--- config.mk ---
export PLATFORM = asap7
export DESIGN_NAME = mant_mul_arbiter
export DESIGN_NICKNAME = d
export VERILOG_FILES = /design/src/rtl/mant_mul_arbiter.sv
export SDC_FILE = /design/constraint.sdc
export NUM_CORES = 1
export LEC_CHECK = 0
export BUFFER_PORTS_ARGS = -buffer_cell BUFx4_ASAP7_75t_R
export CORE_AREA = 1 1 7.8 9.6
export CORNER = WC
export DETAILED_ROUTE_END_ITERATION = 12
export DIE_AREA = 0 0 8.8 10.6
export PLACE_DENSITY = 0.48
export SYNTH_ARGS = -nofsm -noshare
export SYNTH_HDL_FRONTEND = slang
export SYNTH_SLANG_ARGS = --single-unit
--- constraint.sdc ---
# times in ps, capacitances in fF
create_clock -name clk -period 480 [get_ports clk]
set_input_delay 24 -clock clk [delete_from_list [all_inputs] [get_ports clk]]
set_output_delay 24 -clock clk [all_outputs]
set_load 0.5 [all_outputs]
--- src/rtl/mant_mul_arbiter.sv ---
// Round-robin arbiter sharing one 4x4 mantissa multiplier among NREQ lanes.
// Optional macro MUL_PIPE_EN inserts a stage-1 register ahead of the response register.
module mant_mul_arbiter #(
    parameter int unsigned NREQ = 4,
    parameter int unsigned ID_W = 2
) (
    input  logic                clk,
    input  logic                rst_n,
    input  logic [NREQ-1:0]     req_valid,
    output logic [NREQ-1:0]     req_ready,
    input  logic [4*NREQ-1:0]   req_a,
    input  logic [4*NREQ-1:0]   req_b,
    output logic [3:0]          mul_a,
    output logic [3:0]          mul_b,
    input  logic [7:0]          mul_product,
    output logic                rsp_valid,
    input  logic                rsp_ready,
    output logic [ID_W-1:0]     rsp_id,
    output logic [7:0]          rsp_product
);

    logic [ID_W-1:0] rr_ptr;
    logic [ID_W-1:0] rr_ptr_next;
    logic [ID_W-1:0] winner;
    logic            found;
    logic            can_accept;
    logic            transfer;

    // Two passes: lanes at or above rr_ptr first, then wrap to the lowest lane.
    always_comb begin
        found  = 1'b0;
        winner = '0;
        for (int i = 0; i < int'(NREQ); i++) begin
            if (!found && req_valid[i] && (ID_W'(i) >= rr_ptr)) begin
                found  = 1'b1;
                winner = ID_W'(i);
            end
        end
        for (int i = 0; i < int'(NREQ); i++) begin
            if (!found && req_valid[i]) begin
                found  = 1'b1;
                winner = ID_W'(i);
            end
        end
    end

    assign transfer    = found & can_accept;
    assign rr_ptr_next = (winner == ID_W'(NREQ - 1)) ? '0 : winner + ID_W'(1);

    always_comb begin
        req_ready = '0;
        mul_a     = 4'h0;
        mul_b     = 4'h0;
        for (int i = 0; i < int'(NREQ); i++) begin
            if (transfer && (winner == ID_W'(i))) begin
                req_ready[i] = 1'b1;
                mul_a        = req_a[4*i +: 4];
                mul_b        = req_b[4*i +: 4];
            end
        end
    end

    always_ff @(posedge clk or negedge rst_n) begin
        if (!rst_n) begin
            rr_ptr <= '0;
        end else if (transfer) begin
            rr_ptr <= rr_ptr_next;
        end
    end

`ifdef MUL_PIPE_EN
    logic            s1_valid;
    logic [ID_W-1:0] s1_id;
    logic [7:0]      s1_product;
    logic            s1_adv;

    assign s1_adv     = !rsp_valid | rsp_ready;
    assign can_accept = !s1_valid | s1_adv;

    always_ff @(posedge clk or negedge rst_n) begin
        if (!rst_n) begin
            s1_valid   <= 1'b0;
            s1_id      <= '0;
            s1_product <= 8'h00;
        end else if (transfer) begin
            s1_valid   <= 1'b1;
            s1_id      <= winner;
            s1_product <= mul_product;
        end else if (s1_adv) begin
            s1_valid   <= 1'b0;
        end
    end

    always_ff @(posedge clk or negedge rst_n) begin
        if (!rst_n) begin
            rsp_valid   <= 1'b0;
            rsp_id      <= '0;
            rsp_product <= 8'h00;
        end else if (s1_adv) begin
            rsp_valid <= s1_valid;
            if (s1_valid) begin
                rsp_id      <= s1_id;
                rsp_product <= s1_product;
            end
        end
    end
`else
    assign can_accept = !rsp_valid | rsp_ready;

    // Drain without a new transfer clears valid only; id/product keep their old values.
    always_ff @(posedge clk or negedge rst_n) begin
        if (!rst_n) begin
            rsp_valid   <= 1'b0;
            rsp_id      <= '0;
            rsp_product <= 8'h00;
        end else if (transfer) begin
            rsp_valid   <= 1'b1;
            rsp_id      <= winner;
            rsp_product <= mul_product;
        end else if (rsp_ready) begin
            rsp_valid   <= 1'b0;
        end
    end
`endif

endmodule
[After elaboration in Yosys (flattened, before gate mapping)]
Cells that the tools add are included.
Word-level totals
  register bits after elaboration: 13
  input port bits: 47
  output and inout port bits: 23
  word-level logic and storage cells: 67
Cells by class
  eq/ne operators: 3
  bitwise operators: 2
  add/subtract/negate cells: 1
  muxes and demuxes: 30
  $lt $le $gt $ge: 3
  reductions and logical operators: 24
Operators with widths (number)
  4-bit 2-to-1 mux: 8
  1-bit 2-to-1 mux: 15
  1-bit logical AND: 14
  2-bit 2-to-1 mux: 7
  1-bit zero test: 8
  2-bit equality test, second input constant: 2
  1-bit by 2-bit >= comparator with 1-bit output, first input constant: 2
  2-bit by 1-bit adder with 2-bit output, second input constant: 1
  2-bit by 1-bit equality test with 1-bit output, second input constant: 1
  2-bit >= comparator, first input constant: 1
  2-bit zero test: 1
  2-bit nonzero test: 1
  1-bit bitwise AND: 1
  1-bit OR: 1

[Depth between registers and ports, before layout]
Gate-level depths: netlist (run 1).
  depth after elaboration: 32
  mapped depth: 7
  depth with buffers taken out: 5

[Least setup slack after synthesis (run 1)]
Ideal clock, no wire load.
  path kind: reg-to-output
  start point: register rr_ptr[1]
  end point: output mul_a[0]
  required time: 456.0 ps
  arrival time: 362.1 ps
  slack: 93.9 ps
  cell stages (with the launch flop): 7
  buffers on the path: 2
  cell sequence: DFFASRHQNx1 > OA211x2 > BUFx6f > OA21x2 > AND3x2 > BUFx12f > AO222x2
Between the ends
  longest elaborated chain between the ends: 32
  elaborated cells between the ends (all ways): 48
  classes of those cells: order compare: 3; eq/ne: 3; mux: 19; bitwise: 1; reduce/logical: 22
RTL lines
  start: declaration: RTL line 22  | logic [ID_W-1:0] rr_ptr;
  start signal: assignment: RTL line 67  | rr_ptr <= rr_ptr_next;
  1-bit by 2-bit >= comparator with 1-bit output: RTL line 34  | if (!found && req_valid[i] && (ID_W'(i) >= rr_ptr)) begin
  1-bit logical AND: RTL line 34
  1-bit 2-to-1 mux: RTL line 34
  1-bit zero test: RTL line 34
  1-bit logical AND (2 in a row): RTL line 34
  1-bit 2-to-1 mux: RTL line 34
  1-bit zero test: RTL line 34
  1-bit logical AND (2 in a row): RTL line 34
  [... 12 more ...]
  1-bit 2-to-1 mux: RTL line 40  | if (!found && req_valid[i]) begin
  1-bit zero test: RTL line 40
  1-bit logical AND: RTL line 40
  1-bit 2-to-1 mux or 2-bit 2-to-1 mux (tied branches): RTL line 40
  1-bit bitwise AND or 2-bit zero test (tied branches): RTL line 47, 55
  1-bit logical AND: RTL line 55  | if (transfer && (winner == ID_W'(i))) begin
  4-bit 2-to-1 mux (3 in a row): RTL line 55
  4-bit 2-to-1 mux *: RTL line 55
  end: declaration: RTL line 13  | output logic [3:0] mul_a,
Mark *: on every way between the ends. The rest lies on a longest branch, timed or not.

[Worst setup path after layout (run 1)]
  start point: register rr_ptr[0]
  end point: output mul_b[0]
Between the ends
  longest elaborated chain between the ends: 32
  elaborated cells between the ends (all ways): 48
  classes of those cells: order compare: 3; eq/ne: 3; mux: 19; bitwise: 1; reduce/logical: 22
RTL lines
  1-bit by 2-bit >= comparator with 1-bit output: RTL line 34
  1-bit logical AND: RTL line 34
  1-bit 2-to-1 mux: RTL line 34
  1-bit zero test: RTL line 34
  1-bit logical AND (2 in a row): RTL line 34
  1-bit 2-to-1 mux: RTL line 34
  1-bit zero test: RTL line 34
  1-bit logical AND (2 in a row): RTL line 34
  [... 12 more ...]
  1-bit 2-to-1 mux: RTL line 40
  1-bit zero test: RTL line 40
  1-bit logical AND: RTL line 40
  1-bit 2-to-1 mux or 2-bit 2-to-1 mux (tied branches): RTL line 40
  1-bit bitwise AND or 2-bit zero test (tied branches): RTL line 47, 55
  1-bit logical AND: RTL line 55
  4-bit 2-to-1 mux (3 in a row): RTL line 55
  4-bit 2-to-1 mux *: RTL line 55
  end: declaration: RTL line 14  | output logic [3:0] mul_b,
Marks and branches as above.

==> results of run 1 <==
## per-stage QoR
| step | instance area, µm² | power, µW |
|---|---|---|
| floorplan | 14.2 | 78.4 |
| global placement | 22.5 | 107 |
| detailed placement | 22.5 | 107 |
| CTS | 23.5 | 129 |
| global route | 24.1 | 141 |
| finish | 24.1 | 135 |
## repair_timing
action,CTS,global route
setup buffers,4,2
pin swaps,1,12
endpoints found under the setup margin,10,8
gates resized for setup,7,15
cloned,1,1
hold buffers,2,0
hold endpoints to repair,13,0
## cells in the final DEF, fill, tap and decap left out
cell type,synthesis,final
BUFx6f,1,9
AO221x1,2,2
AND2x2,12,12
INVx1,15,15
AOI22x1,1,1
AO21x1,21,20
AO222x2,8,8
OA21x2,3,3
NAND2x1,1,2
AND3x2,1,2
NOR2x2,0,1
BUFx4,0,61
BUFx3,1,2
INVx2,1,1
OAI21x1,2,2
XNOR2x2,1,1
NAND2x2,1,1
OR4x1,1,1
OA211x2,9,9
AO21x2,0,1
TIEHIx1,1,13
DFFASRHQNx1,13,13
BUFx2,4,13
AOI21x1,1,1
## cell families (layout without fill, tap and decap cells)
family / count (synthesis) / after routing / share of synthesized area, %
compound gates: 47 / 47 / 39.3
other cells: 1 / 13 / 0.320
buf+inv: 23 / 101 / 11.0
xor+xnor: 1 / 1 / 1.17
flops: 13 / 13 / 36.0
simple gates: 18 / 19 / 12.2
## registers in the layout (all words and copies together) (netlist names)
| name | cells |
|---|---|
| rsp_product | 8 |
| rr_ptr | 2 |
| rsp_id | 2 |
| rsp_valid | 1 |
## power by group
group,switching (µW),leakage [µW],internal (µW),total [µW]
combinational,31.6,0.254,57.6,89.4
sequential,2.93,0.0320,27.9,30.9
clock,7.71,0.00377,6.57,14.3
total,42.2,0.289,92.1,135
## metal layers
metal  GRT usage (%)  wire [µm]
M7                 0          0
M6                 0          0
M5              1.58          9
M4              3.05         64
M3              10.4        185
M2              12.3        162
## tightest hold or removal path, delay by kind of cell
kind	cells	cell delay, ps
AO/OA/AOI/OAI	1	29
buffers and inverters	2	40
## area by class of cell
cell class,count,area (µm²),share of cell area (%)
well taps,62,1.81,7.52
tie cells,13,0.569,2.36
inverters,16,0.714,2.97
multi-input cells,67,7.38,30.7
flip-flops and latches,13,4.93,20.5
clock buffers,4,0.292,1.21
repair buffers,81,8.37,34.8
## worst paths after layout
| check | from | endpoint | slack (ps) | depth (start not counted) |
|---|---|---|---|---|
| setup reg to reg | rr_ptr[0] | rr_ptr[1] | 52 | 8 |
| max in group asynchronous | rst_n | rsp_product[5] | 434 | 3 |
| hold / removal | rsp_ready | rsp_valid | 6 | 3 |
| setup / recovery | rr_ptr[0] | mul_b[0] | 1 | 7 |
| hold reg to reg | rsp_product[1] | rsp_product[1] | 102 | 2 |
| min in group asynchronous | rst_n | rsp_product[4] | 17 | 3 |
==> flow_metrics.env, run 1 <==
export IMPL_status="finished, final reports clean"
export IMPL_root_buffer="BUFx2"
export IMPL_die_h_um=10.6
export IMPL_critical_path_class="reg2out"
export IMPL_finalCriticalPeriod_ps=479
export IMPL_first_iter_violations=34
export IMPL_synth_flop_cell="DFFASRHQNx1"
export IMPL_slowest_stage="DFFASRHQNx1"
export IMPL_utilization_pct=42.6
export IMPL_initial_core_util_pct=24.2
export IMPL_fillers=298
export IMPL_leakage_uw=0.289
export IMPL_synth_cell_types=24
export IMPL_ir_drop_mv=1.14
export IMPL_startpoint_type="flip-flop"
export IMPL_fin_skew_ps=3.76
export IMPL_synth_async_sr_flop_share_pct=100
export IMPL_netlist_top_cell_by_area="DFFASRHQNx1"
export IMPL_tightest_slew_ps=101
export IMPL_worstPathBufferInverterCount=2
export IMPL_drt_pass1_iterations=2
export IMPL_powerDensity_nw_per_um2=5590
export IMPL_die_width_um=8.80
export IMPL_gp_congestion=0.543
export IMPL_synth_cells=103
export IMPL_maxSlewHeadroom_pct=68.6
export IMPL_diodes=0
export IMPL_cts_tree="done"
export IMPL_areaGrowthSynthToFinish_pct=75.9
export IMPL_viasPerCell=5.34
export IMPL_synth_top_area_share_pct=36.0
export IMPL_via_count=1366
export IMPL_synth_seq_cells=13
export IMPL_ios=70
export IMPL_clk_pin_slew_ps=35
export IMPL_core_um2=56.5
export IMPL_timing_final_ws_setup_ps=1.12
export IMPL_fmax_mhz=2090
export IMPL_critPathTopFamily="compound AO/OA/AOI/OAI gates"
export IMPL_cp_max_fo=5
export IMPL_grt_pass1_vias=1383
export IMPL_drt_total_wl_um=421
export IMPL_clock_latency_ps=60
export IMPL_maxCapViolCount=0
export IMPL_required_ps=456
export IMPL_avgSynthCellArea_um2=0.133
export IMPL_yosysMostFrequentCell="AO21x1"
export IMPL_portBuffers=69
export IMPL_wire_per_inst_um=1.64
export IMPL_placementRows=31
export IMPL_final_cells=256
export IMPL_timing_final_hold_violations=0
export IMPL_drtAntennaViolNets=0
export IMPL_rsz0062_at_grt="true"
export IMPL_cp_arrival_ps=455
export IMPL_setup_viol=0
export IMPL_hold_slack_ps=6.47
export IMPL_synth_area_um2=13.7
export IMPL_cts_buffers=3
export IMPL_synth_common_cells="AO21x1 (21), INVx1 (15), DFFASRHQNx1 (13), AND2x2 (12), OA211x2 (9)"
export IMPL_fin_crit_sh_pct=99.8
export IMPL_drive_above_1_share_pct=63.9
export IMPL_tns_ps=0
export IMPL_grt_use_total_pct=5.58
export IMPL_dp_hpwl_um=334
export IMPL_hold_path_class="in2reg"
export IMPL_grt_max_degree=14
export IMPL_synth_area_leaders="DFFASRHQNx1 (36%), AO21x1 (13%), AO222x2 (10%), AND2x2 (7.7%), OA211x2 (7.7%)"
export IMPL_slew_violations=0
export IMPL_detail_route_drc_violations=0
export IMPL_cp_end_kind="primary output"
export IMPL_die_area_um2=93.3
export IMPL_final_nets=242
export IMPL_cts_buffer_depth=2
export IMPL_dp_cells=242
export IMPL_grt_overflow=0
export IMPL_cts_max_level=1
export IMPL_grt_pass1_wl_um=673
export IMPL_ys_seq_area_share_pct=36.0
export IMPL_cp_cell_sequence="AO21x2 > NAND2x2 > OAI21x1 > BUFx3 > AO21x1 > AO222x2 > BUFx6f"
export IMPL_max_stage_delay_ps=112
export IMPL_clock_sinks=13
export IMPL_yosysWarnings=1
export IMPL_post_place_ws_ps=35.1
(Power assumes the default switching activity.)
==> inputs of run 2 (changes only) <==
--- a/config.mk
+++ b/config.mk
@@ -6,11 +6,11 @@
 export NUM_CORES = 1
 export LEC_CHECK = 0
 export BUFFER_PORTS_ARGS = -buffer_cell BUFx4_ASAP7_75t_R
-export CORE_AREA = 1 1 7.8 9.6
+export CORE_AREA = 1 1 6.1 7.6
 export CORNER = WC
 export DETAILED_ROUTE_END_ITERATION = 12
-export DIE_AREA = 0 0 8.8 10.6
-export PLACE_DENSITY = 0.48
+export DIE_AREA = 0 0 7.1 8.6
+export PLACE_DENSITY = 0.76
 export SYNTH_ARGS = -nofsm -noshare
 export SYNTH_HDL_FRONTEND = slang
 export SYNTH_SLANG_ARGS = --single-unit
==> run 2 against run 1 <==
Against the previous run:
- the flow now finishes with violations (negative setup slack)
- worst setup slack worse by 6.3 ps
- die area is 35% lower
- hold slack worse by 0.44 ps
- first-iteration DRC count is 24% lower
- flip-flop and latch count stayed put
- non-clock buffer count is 3 higher
- combinational power is 12% higher
- core utilization is 33 points higher
- clock power hardly changed
- routed wire length is 2.4% higher
- final area is 2.5% higher
- clock-buffer cell count stayed put
==> flow_metrics.env, run 2 (same netlist as run 1, synthesis figures left out) <==
export IMPL_status="finished, violations left"
export IMPL_violations="negative setup slack"
export IMPL_grt_max_degree=14
export IMPL_fin_skew_ps=2.96
export IMPL_maxCapViolCount=0
export IMPL_largest_register="rsp_product"
export IMPL_rsz0062_at_grt="true"
export IMPL_clk_pin_slew_ps=34
export IMPL_timing_final_hold_violations=0
export IMPL_cts_max_level=1
export IMPL_final_cell_mix="BUFx4 (60), AO21x1 (20), INVx1 (15)"
export IMPL_cts_tree="done"
export IMPL_clock_sinks=13
export IMPL_startpoint_type="flip-flop"
export IMPL_top_regs="rsp_product: 8 flops, rr_ptr: 2 flops, rsp_id: 2 flops"
export IMPL_root_buffer="BUFx2"
export IMPL_initial_core_util_pct=42.0
export IMPL_leakage_uw=0.309
export IMPL_required_ps=456
export IMPL_viasPerCell=6.03
export IMPL_drt_pass1_iterations=2
export IMPL_wire_per_inst_um=1.74
export IMPL_slew_violations=0
export IMPL_utilization_pct=75.8
export IMPL_drtAntennaViolNets=0
export IMPL_tightest_slew_ps=96.5
export IMPL_maxSlewHeadroom_pct=69.8
export IMPL_final_seq_area_um2=4.93
export IMPL_fin_crit_sh_pct=101
export IMPL_dp_hpwl_um=324
export IMPL_multiInputGateArea_um2=8.00
export IMPL_via_count=1495
export IMPL_die_width_um=7.10
export IMPL_setup_viol=6
export IMPL_finalCriticalPeriod_ps=485
export IMPL_cts_buffers=3
export IMPL_cts_buffer_depth=2
export IMPL_grt_pass1_vias=1412
export IMPL_layout_commonest_cell="BUFx4"
export IMPL_hold_slack_ps=6.04
export IMPL_diodes=0
export IMPL_timing_final_ws_setup_ps=-5.18
export IMPL_areaGrowthSynthToFinish_pct=80.3
export IMPL_gp_congestion=0.507
export IMPL_fillers=170
export IMPL_clock_latency_ps=61
export IMPL_placementRows=24
export IMPL_ios=70
export IMPL_cp_arrival_ps=461
export IMPL_grt_overflow=0
export IMPL_detail_route_drc_violations=0
export IMPL_grt_pass1_wl_um=640
export IMPL_first_iter_violations=26
export IMPL_powerDensity_nw_per_um2=5850
export IMPL_grt_use_total_pct=8.23
export IMPL_critical_path_class="reg2out"
export IMPL_die_area_um2=61.1
export IMPL_post_place_ws_ps=29.3
export IMPL_final_nets=248
export IMPL_drive_above_1_share_pct=65.0
export IMPL_cp_end_kind="primary output"
export IMPL_drt_total_wl_um=431
export IMPL_cp_max_fo=5
export IMPL_largest_reg_flops=8
export IMPL_fmax_mhz=2060
export IMPL_portBuffers=69
export IMPL_core_um2=32.5
export IMPL_ir_drop_mv=2.47
export IMPL_hold_path_class="in2reg"
export IMPL_die_h_um=8.60
-- run 2: metal layers --
metal	global-route usage [%]	up-vias	part of all wire, %	wire (µm)
M4	3.25	43	11	46
M6	0	0	0	0
M5	5.50	0	9.5	41
M3	15.6	119	47	203
M1	-	561	-	-
M7	0	-	0	0
M2	16.0	772	32	140
-- run 2: worst paths after layout --
| check | cells past startpoint | slack, ps | start | end |
|---|---|---|---|---|
| max reg2reg | 7 | 72 | rr_ptr[1] | rr_ptr[1] |
| min in group asynchronous | 3 | 16 | rst_n | rsp_product[4] |
| min | 3 | 6 | rsp_ready | rsp_valid |
| max | 7 | -5 | rr_ptr[0] | mul_b[2] |
| max in group asynchronous | 3 | 434 | rst_n | rr_ptr[0] |
| min reg2reg | 2 | 102 | rsp_product[6] | rsp_product[6] |
-- run 2: area by class of cell --
type / instances / area share (%)
repair buffers: 84 / 35.5
multi-input cells: 70 / 32.5
flip-flops and latches: 13 / 20.0
well taps: 48 / 5.68
inverters: 16 / 2.90
tie cells: 13 / 2.31
clock buffers: 4 / 1.18
-- run 2: repair_timing --
item                       in CTS  in global routing
pin swaps                       8                 13
setup buffers                   7                  4
setup endpoints to repair      11                 11
gates cloned                    2                  2
gates resized for setup        11                 14
hold buffers                    2                  0
hold endpoints to repair       13                  0
-- run 2: critical path: stages (launching register included) --
cell,delay (ps)
DFFASRHQNx1,109
AO21x2,56
NAND2x2,27
OAI21x1,35
BUFx3,45
AO21x1,35
AO222x2,64
BUFx6f,27
-- run 2: report_power, final --
group,internal [µW],total [µW],switching (µW)
clock,6.57,14.4,7.85
sequential,27.9,30.0,2.10
combinational,63.5,99.9,36.2
-- run 2: stage by stage --
stage	power [µW]	instances	cell area [µm²]	setup TNS (ps)
finish	144	248	24.7	-20.2
global route	149	248	24.7	-145
CTS	133	242	23.6	-159
detailed placement	106	227	22.0	0
global placement	105	227	22.0	0
floorplan	78.4	115	14.2	0
